## src/rtl/xor_csum_arbiter_if.sv

```systemverilog
// Requester/result bundle for xor_csum_arbiter. Build with XOR_CSUM_LEN_EN
// to add the csum_len word-count output.
interface xor_csum_arbiter_if #(
    parameter int NREQ  = 4,
    parameter int WIDTH = 8,
    parameter int IDW   = 2
);
    logic [NREQ-1:0]       req_valid;
    logic [NREQ*WIDTH-1:0] req_data;
    logic [NREQ-1:0]       req_last;
    logic [NREQ-1:0]       req_ready;
    logic                  csum_valid;
    logic [WIDTH-1:0]      csum;
    logic [IDW-1:0]        csum_id;
    logic                  csum_ready;
`ifdef XOR_CSUM_LEN_EN
    logic [7:0]            csum_len;

    modport master (
        output req_valid, req_data, req_last, csum_ready,
        input  req_ready, csum_valid, csum, csum_id, csum_len
    );
    modport slave (
        input  req_valid, req_data, req_last, csum_ready,
        output req_ready, csum_valid, csum, csum_id, csum_len
    );
`else
    modport master (
        output req_valid, req_data, req_last, csum_ready,
        input  req_ready, csum_valid, csum, csum_id
    );
    modport slave (
        input  req_valid, req_data, req_last, csum_ready,
        output req_ready, csum_valid, csum, csum_id
    );
`endif
endinterface

```

## src/rtl/xor_csum_arbiter.sv

```systemverilog
// Round-robin arbitrated XOR checksum engine; grant is locked per packet.
// Optional XOR_CSUM_LEN_EN adds a saturating 8-bit packet word count.
module xor_csum_arbiter #(
    parameter int NREQ  = 4,
    parameter int WIDTH = 8,
    parameter int IDW   = 2
) (
    input  logic               clk,
    input  logic               reset,
    xor_csum_arbiter_if.slave  bus
);
    typedef enum logic [1:0] {IDLE, BUSY, DONE} state_t;

    state_t           state_reg;
    logic [IDW-1:0]   gnt_reg;
    logic [IDW-1:0]   rr_ptr_reg;
    logic [IDW-1:0]   csum_id_reg;
    logic [WIDTH-1:0] acc_reg;
    logic [WIDTH-1:0] csum_reg;

    logic [WIDTH-1:0] word_data [NREQ];
    logic [NREQ-1:0]  ready_vec;
    logic             sel_valid;
    logic             sel_last;
    logic [WIDTH-1:0] sel_data;
    logic             pick_found;
    logic [IDW-1:0]   pick_idx;
    logic [IDW:0]     scan_sum;
    logic [IDW-1:0]   scan_idx;

    generate
        for (genvar gi = 0; gi < NREQ; gi++) begin : g_req
            assign word_data[gi] = bus.req_data[gi*WIDTH +: WIDTH];
            assign ready_vec[gi] = (state_reg == BUSY) && (gnt_reg == IDW'(gi));
        end
    endgenerate

    assign sel_valid = bus.req_valid[gnt_reg];
    assign sel_last  = bus.req_last[gnt_reg];
    assign sel_data  = word_data[gnt_reg];

    // Scan downward so the smallest offset from rr_ptr is the last (winning) write.
    always_comb begin
        pick_found = 1'b0;
        pick_idx   = '0;
        scan_sum   = '0;
        scan_idx   = '0;
        for (int k = NREQ - 1; k >= 0; k--) begin
            scan_sum = {1'b0, rr_ptr_reg} + (IDW+1)'(k);
            if (scan_sum >= (IDW+1)'(NREQ)) begin
                scan_sum = scan_sum - (IDW+1)'(NREQ);
            end
            scan_idx = scan_sum[IDW-1:0];
            if (bus.req_valid[scan_idx]) begin
                pick_found = 1'b1;
                pick_idx   = scan_idx;
            end
        end
    end

`ifdef XOR_CSUM_LEN_EN
    logic [7:0] len_reg;
    logic [7:0] csum_len_reg;
    logic [7:0] len_next;

    assign len_next = (len_reg == 8'hFF) ? 8'hFF : len_reg + 8'd1;

    always_ff @(posedge clk or posedge reset) begin
        if (reset) begin
            len_reg      <= '0;
            csum_len_reg <= '0;
        end else if (state_reg == IDLE) begin
            len_reg <= '0;
        end else if (state_reg == BUSY && sel_valid) begin
            len_reg <= len_next;
            if (sel_last) begin
                csum_len_reg <= len_next;
            end
        end
    end

    assign bus.csum_len = csum_len_reg;
`endif

    always_ff @(posedge clk or posedge reset) begin
        if (reset) begin
            state_reg   <= IDLE;
            gnt_reg     <= '0;
            rr_ptr_reg  <= '0;
            acc_reg     <= '0;
            csum_reg    <= '0;
            csum_id_reg <= '0;
        end else begin
            case (state_reg)
                IDLE: begin
                    if (pick_found) begin
                        gnt_reg   <= pick_idx;
                        acc_reg   <= '0;
                        state_reg <= BUSY;
                    end
                end
                BUSY: begin
                    if (sel_valid) begin
                        acc_reg <= acc_reg ^ sel_data;
                        if (sel_last) begin
                            csum_reg    <= acc_reg ^ sel_data;
                            csum_id_reg <= gnt_reg;
                            state_reg   <= DONE;
                        end
                    end
                end
                DONE: begin
                    if (bus.csum_ready) begin
                        rr_ptr_reg <= (gnt_reg == IDW'(NREQ - 1)) ? '0 : gnt_reg + 1'b1;
                        state_reg  <= IDLE;
                    end
                end
                default: state_reg <= IDLE;
            endcase
        end
    end

    assign bus.req_ready  = ready_vec;
    assign bus.csum_valid = (state_reg == DONE);
    assign bus.csum       = csum_reg;
    assign bus.csum_id    = csum_id_reg;
endmodule

```

## src/flat_wrapper.sv

```systemverilog
// flat-port wrapper written by rule: the top's interface ports become plain ports
module xor_csum_arbiter_flat 
#(
    parameter int NREQ  = 4,
    parameter int WIDTH = 8,
    parameter int IDW   = 2
)
  (clk, reset, bus_req_valid, bus_req_data, bus_req_last, bus_csum_ready, bus_req_ready, bus_csum_valid, bus_csum, bus_csum_id);
  xor_csum_arbiter_if #(.NREQ(NREQ), .WIDTH(WIDTH), .IDW(IDW)) bus_i ();
  input  logic clk;
  input  logic reset;
  input wire logic [$bits(bus_i.req_valid)-1:0] bus_req_valid;
  input wire logic [$bits(bus_i.req_data)-1:0] bus_req_data;
  input wire logic [$bits(bus_i.req_last)-1:0] bus_req_last;
  input wire logic [$bits(bus_i.csum_ready)-1:0] bus_csum_ready;
  output wire logic [$bits(bus_i.req_ready)-1:0] bus_req_ready;
  output wire logic [$bits(bus_i.csum_valid)-1:0] bus_csum_valid;
  output wire logic [$bits(bus_i.csum)-1:0] bus_csum;
  output wire logic [$bits(bus_i.csum_id)-1:0] bus_csum_id;
  assign bus_i.req_valid = bus_req_valid;
  assign bus_i.req_data = bus_req_data;
  assign bus_i.req_last = bus_req_last;
  assign bus_i.csum_ready = bus_csum_ready;
  assign bus_req_ready = bus_i.req_ready;
  assign bus_csum_valid = bus_i.csum_valid;
  assign bus_csum = bus_i.csum;
  assign bus_csum_id = bus_i.csum_id;
  xor_csum_arbiter #(.NREQ(NREQ), .WIDTH(WIDTH), .IDW(IDW)) u_core (.clk(clk), .reset(reset), .bus(bus_i));
endmodule
```

## config.mk

```make
export PLATFORM = ihp-sg13g2
export DESIGN_NAME = xor_csum_arbiter_flat
export DESIGN_NICKNAME = d
export VERILOG_FILES = /design/src/rtl/xor_csum_arbiter_if.sv /design/src/rtl/xor_csum_arbiter.sv /design/src/flat_wrapper.sv
export SDC_FILE = /design/constraint.sdc
export NUM_CORES = 1
export LEC_CHECK = 0
export ABC_AREA = 1
export BUFFER_PORTS_ARGS = -buffer_cell sg13g2_buf_2
export CORE_ASPECT_RATIO = 0.75
export CORE_UTILIZATION = 51
export CTS_BUF_LIST = sg13g2_buf_16
export DETAILED_ROUTE_END_ITERATION = 8
export PLACE_DENSITY = 0.89
export SYNTH_ARGS = -nofsm -noshare
export SYNTH_HDL_FRONTEND = slang
export SYNTH_SLANG_ARGS = --single-unit
export TNS_END_PERCENT = 1
```

## constraint.sdc

```tcl
create_clock -name clk -period 1.4 [get_ports clk]
set_input_delay 0.07 -clock clk [delete_from_list [all_inputs] [get_ports clk]]
set_output_delay 0.07 -clock clk [all_outputs]
set_load 0.005 [all_outputs]
```

==> out/metrics.csv, run 1 <==
metric,value,unit
number of distinct standard cells referenced by the synthesized netlist,23,
Setup crit end kind,flip-flop,
"Hold-fix buffers, CTS",0,
net switching power of the design,0.00124,W
initial antenna violation count,0,
Netlist Area Pre-Place,2710,um^2
Worst Max-Slew Pin Slew,235,ps
unrepaired setup endpoints after global routing,false,
count of final setup violators,0,
maximum number of pins on one net before global-route repair,9,
row cnt,16,
number of slew-limit violations in the final report,0,
DR DRC count,0,
area of the core region,5050,um^2
clock root cell,sg13g2_buf_16,
peak fanout along the critical path,6,
initial cell density of the core,53.7,%
global-route wire length before repair,9.35,mm
worst skew pair latency,130,ps
syn nets,246,
DPL Wire Length,4.96,mm
yosys warns,1,
worst-case clock buffer depth,2,
number of vias after detailed routing,1506,
leading post-synthesis cells by cell area,"sg13g2_dfrbpq_1 (43%), sg13g2_nand2_1 (20%), sg13g2_a22oi_1 (6.8%), sg13g2_o21ai_1 (4.3%), sg13g2_nor2_1 (4.0%)",
period utilisation layout,89.3,%
share of power burned in combinational logic,40.4,%
f_max,800,MHz
H-Tree Level Count,2,
final routed wirelength across all metal layers,6.12,mm
net count of the finished layout,321,
leading area contributor after synthesis,sg13g2_dfrbpq_1,
total number of clock tree sinks,24,
flop and latch count out of synthesis,24,
"most common cell after layout, fill and taps aside",sg13g2_nand2_1,
grt total ovfl,0,
part of the power in registers,40.5,%
Overall Power,0.00375,W
TritonCTS clock tree,built,
number of input and output port buffers inserted,57,
Worst R2R Setup Slack,150,ps
switching part of the total,33.1,%
critical setup path kind,reg2reg,
worst hold path class,in2reg,
Pre-antenna DRT Iters,4,
relative contribution of the clock network to total power,19.1,%
highest-count cells in the layout ignoring fill and taps,"sg13g2_nand2_1 (73), sg13g2_buf_2 (58), sg13g2_dfrbpq_1 (22), sg13g2_a22oi_1 (17), sg13g2_inv_1 (16)",
Die W,119,um
number of tapcells,0,
n_diodes,0,
element type at the critical path start,flip-flop,
number of vias per cell after detailed routing,5.46,
placer's final routability congestion estimate,0.533,
post-CTS clock slew at the launch and capture registers of the worst setup and hold paths,20,ps
Slew Limit Headroom,90.6,%
vias in the first global route,1493,
time the final worst path needs with I/O delays and setup,1250,ps
vertical die dimension,98.2,um
number of buffers created by CTS,5,
Worst IR Drop VDD,10.8,mV
outcome,"complete, no violations",
layout overhead on the synthesized area,29.9,%
CP arrival,1260,ps
Avg Synthesized Cell Area,13.4,um^2
Final Hold Fails,0,
WP data required,1410,ps
initial detailed-routing violation count,83,
setup TNS after final layout,0,ps
portion of the post-synthesis area used by sequential elements,43.3,%
Routed wire per std cell,22.2,um
share of post-route cells with drive strength above 1,29.0,%
cell count after synthesis,203,
commonest register cell after synthesis,sg13g2_dfrbpq_1,
ANT nets after route,0,
number of primary I/O pins,58,
maxcap violations,0,
power density over the cells,1060,nW/um^2
share of the synthesized area in the top cell type,43.3,%
gr usage total,7.29,%
pins over their fanout limit,0,
# fillers,257,
Internal Pwr Total,0.00251,W
leakage power,118,nW
post-route clock skew,0.971,ps
area of the die,11700,um^2
[layer usage]
layer   vias to the layer above  wire (um)  track usage [%]
Metal5                        -          0                0
Metal4                        0        206                0
Metal3                       40       2640             11.5
Metal2                      649       3280             18.6
Metal1                      817          -                -
[repair_timing]
action,CTS,global route
setup buffers,0,3
gates resized for setup,0,3
setup endpoints to repair,0,9
[Yosys cell counts, types with 3 or more instances]
cell type	number
sg13g2_xnor2_1	3
sg13g2_nor2b_1	5
sg13g2_inv_4	3
sg13g2_inv_1	16
sg13g2_nor2_2	5
sg13g2_nor2_1	15
sg13g2_and2_1	3
sg13g2_a22oi_1	17
sg13g2_xor2_1	7
sg13g2_a21oi_1	4
sg13g2_dfrbpq_1	24
sg13g2_inv_2	3
sg13g2_o21ai_1	13
sg13g2_nand2_1	73
[final cells by class]
type / instances / area (um^2) / share of cell area (%)
clock buffers: 5 / 227 / 6.43
multi-input cells: 155 / 1360 / 38.7
repair buffers: 70 / 613 / 17.4
inverters: 22 / 142 / 4.01
flip-flops and latches: 24 / 1180 / 33.5
[metrics by stage]
step	utilization [%]	instance area, um^2	std cells	hold slack, ps	worst slack (ps)
after global routing	69.8	3530	276	81.7	27.1
after floorplan	-	2710	203	151	278
after CTS	69.3	3500	273	79.7	91.0
final	69.8	3530	276	84.3	150
after detailed placement	64.8	3270	268	225	128
after global placement	64.8	3270	268	222	185
[worst max-delay path: stages, from the launching register on]
cell and delay, ps:
sg13g2_dfrbpq_1 250, sg13g2_inv_4 50, sg13g2_nor2_2 150, sg13g2_inv_4 50, sg13g2_o21ai_1 110, sg13g2_nor2b_2 70
sg13g2_nor2_2 150, sg13g2_buf_1 160, sg13g2_nand2_1 80, sg13g2_nand2_1 60
[kinds of logic (layout without fill, tap and decap cells)]
kind of cell,Yosys count,count (layout),share of synthesized area [%]
DFF,24,24,43.3
and+or+nand+nor,111,111,32.4
xor gates and xnor gates,10,10,5.35
buffers and inverters,24,97,6.42
AOI/OAI and AO/OA,34,34,12.5
[worst paths after layout]
check	from	to	cells past startpoint
min in group asynchronous	reset	u_core.bus.csum[3]$_DFFE_PP0P_	2
max reg2reg	u_core.gnt_reg[1]$_DFFE_PP0P_	u_core.acc_reg[5]$_DFFE_PP0P_	9
max	u_core.gnt_reg[1]$_DFFE_PP0P_	u_core.acc_reg[5]$_DFFE_PP0P_	9
min	bus_csum_ready	u_core.state_reg[1]$_DFFE_PP0P_	2
max in group asynchronous	reset	u_core.bus.csum[0]$_DFFE_PP0P_	3
min reg2reg	u_core.bus.csum_id[0]$_DFFE_PP0P_	u_core.bus.csum_id[0]$_DFFE_PP0P_	2
[power by group through the flow]
stage | logic, W | clock network [W] | registers, W
2_1_floorplan | 0.00105 | 0 | 0.00148
3_3_place_gp | 0.00142 | 0 | 0.00152
3_5_place_dp | 0.00145 | 0 | 0.00153
4_1_cts | 0.00149 | 0.000727 | 0.00152
5_1_grt | 0.00169 | 0.000750 | 0.00155
6_report | 0.00151 | 0.000715 | 0.00152
No activity file was read; power rests on OpenSTA's default activity.
==> run 2, diff against run 1 <==
==> constraint.sdc (replaced) <==
create_clock -name clk -period 1.25 [get_ports clk]
set_input_delay 0.0625 -clock clk [delete_from_list [all_inputs] [get_ports clk]]
set_output_delay 0.0625 -clock clk [all_outputs]
set_load 0.005 [all_outputs]
==> out/metrics.csv, run 2 (synthesized netlist as in run 1, its figures left out) <==
metric,value,unit
TritonCTS clock tree,built,
number of primary I/O pins,58,
highest-count cells in the layout ignoring fill and taps,"sg13g2_nand2_1 (71), sg13g2_buf_2 (64), sg13g2_dfrbpq_1 (21), sg13g2_a22oi_1 (17), sg13g2_inv_1 (16)",
n_diodes,0,
number of input and output port buffers inserted,57,
gr usage total,7.80,%
share of power burned in combinational logic,41.9,%
Slew Limit Headroom,90.3,%
"most common cell after layout, fill and taps aside",sg13g2_nand2_1,
Pre-antenna DRT Iters,4,
Worst IR Drop VDD,9.80,mV
critical setup path kind,reg2reg,
setup TNS after final layout,0,ps
count of final setup violators,0,
DR DRC count,0,
initial cell density of the core,53.7,%
vias in the first global route,1560,
part of the power in registers,39.5,%
element type at the critical path start,flip-flop,
most used routing layer,Metal2,
number of slew-limit violations in the final report,0,
pins over their fanout limit,0,
net switching power of the design,0.00145,W
utilization after layout,71.3,%
worst hold path class,in2reg,
Die W,119,um
leakage power,115,nW
area of the die,11700,um^2
maxcap violations,0,
clock root cell,sg13g2_buf_16,
relative contribution of the clock network to total power,18.6,%
row cnt,16,
switching part of the total,33.4,%
number of placed instances with taps included,272,
Worst Max-Slew Pin Slew,244,ps
initial detailed-routing violation count,111,
initial antenna violation count,0,
time the final worst path needs with I/O delays and setup,1180,ps
CP arrival,1180,ps
worst-case clock buffer depth,2,
unrepaired setup endpoints after global routing,false,
share of post-route cells with drive strength above 1,31.3,%
WP data required,1250,ps
number of buffers created by CTS,5,
Internal Pwr Total,0.00289,W
post-route clock skew,1.57,ps
number of vias per cell after detailed routing,5.58,
layout overhead on the synthesized area,32.8,%
vertical die dimension,98.2,um
Setup Slack @ Placement,52.4,ps
GR Metal2 Demand/Resource,20.0,%
power density over the cells,1200,nW/um^2
period utilisation layout,94.5,%
worst skew pair latency,130,ps
Routed wire per std cell,23.2,um
net count of the finished layout,329,
H-Tree Level Count,2,
ANT nets after route,0,
post-CTS clock slew at the launch and capture registers of the worst setup and hold paths,20,ps
area after detailed placement,3300,um^2
DPL Wire Length,5.21,mm
area of the core region,5050,um^2
Metal3 track demand over resource in global routing,12.2,%
Setup crit end kind,flip-flop,
global-route wire length before repair,10.0,mm
f_max,846,MHz
global routing Metal4 resource utilization,0,%
outcome,"complete, no violations",
final routed wirelength across all metal layers,6.59,mm
Final Hold Fails,0,
"Hold-fix buffers, CTS",0,
maximum number of pins on one net before global-route repair,9,
peak fanout along the critical path,5,
finished layout cell area,3600,um^2
number of tapcells,0,
placer's final routability congestion estimate,0.536,
number of vias after detailed routing,1584,
worst setup margin,68.7,ps
total number of clock tree sinks,24,
grt total ovfl,0,
non-filler instance count after layout,284,
[run 2: changes by cell type in the layout (fill, tap and decap cells not counted)]
cell,delta
sg13g2_buf_1,+2
sg13g2_buf_2,+6
sg13g2_dfrbpq_1,-1
sg13g2_dfrbpq_2,+1
sg13g2_nand2_1,-2
sg13g2_nand2_2,+2
[run 2: final timing paths]
kind / slack, ps / end / from / depth (start not counted)
min in group asynchronous: 280 / u_core.bus.csum[1]$_DFFE_PP0P_ / reset / 2
worst max-delay path: 70 / u_core.bus.csum[3]$_DFFE_PP0P_ / u_core.gnt_reg[1]$_DFFE_PP0P_ / 9
max in group asynchronous: 660 / u_core.bus.csum[6]$_DFFE_PP0P_ / reset / 3
worst max register to register: 70 / u_core.bus.csum[3]$_DFFE_PP0P_ / u_core.gnt_reg[1]$_DFFE_PP0P_ / 9
worst min register to register: 290 / u_core.bus.csum[6]$_DFFE_PP0P_ / u_core.bus.csum[6]$_DFFE_PP0P_ / 2
worst min-delay path: 80 / u_core.state_reg[1]$_DFFE_PP0P_ / bus_csum_ready / 2
[run 2: what timing repair did]
| action | 4_1_cts | 5_1_grt |
|---|---|---|
| setup buffers | 0 | 7 |
| resized for setup | 0 | 8 |
| setup endpoints to repair | 0 | 19 |
[run 2: layout make-up]
cell class,instances,area [um^2]
Clock buffer,5,227
Fill cell,255,1450
Inverter,22,142
Multi-Input combinational cell,155,1370
Sequential cell,24,1180
Timing Repair Buffer,78,682
[run 2: layer usage]
layer,wire length (um),vias up,part of all wire [%]
Metal5,0,-,0
Metal2,3570,703,54
Metal3,2770,47,42
Metal4,244,0,3.7
Metal1,-,834,-
[run 2: power by group through the flow]
stage	logic, W	clock network [W]	registers [W]
6_report	0.00182	0.000806	0.00171
5_1_grt	0.00203	0.000839	0.00174
4_1_cts	0.00171	0.000813	0.00170
3_5_place_dp	0.00169	0	0.00171
3_3_place_gp	0.00164	0	0.00169
2_1_floorplan	0.00117	0	0.00166
[run 2: critical path, cell delays in order (launching register included)]
cell and delay (ps):
sg13g2_dfrbpq_2 230, sg13g2_inv_4 40, sg13g2_nor2_2 130, sg13g2_buf_1 100
sg13g2_buf_1 120, sg13g2_a22oi_1 90, sg13g2_nand2_1 80, sg13g2_xor2_1 140
sg13g2_nand2_1 70, sg13g2_o21ai_1 40
[run 2: stage by stage]
step / hold slack [ps] / total power [W]
floorplan: 143 / 0.00283
global placement: 216 / 0.00333
detailed placement: 223 / 0.00340
CTS: 77.8 / 0.00422
global route: 93.3 / 0.00462
finish: 83.0 / 0.00434
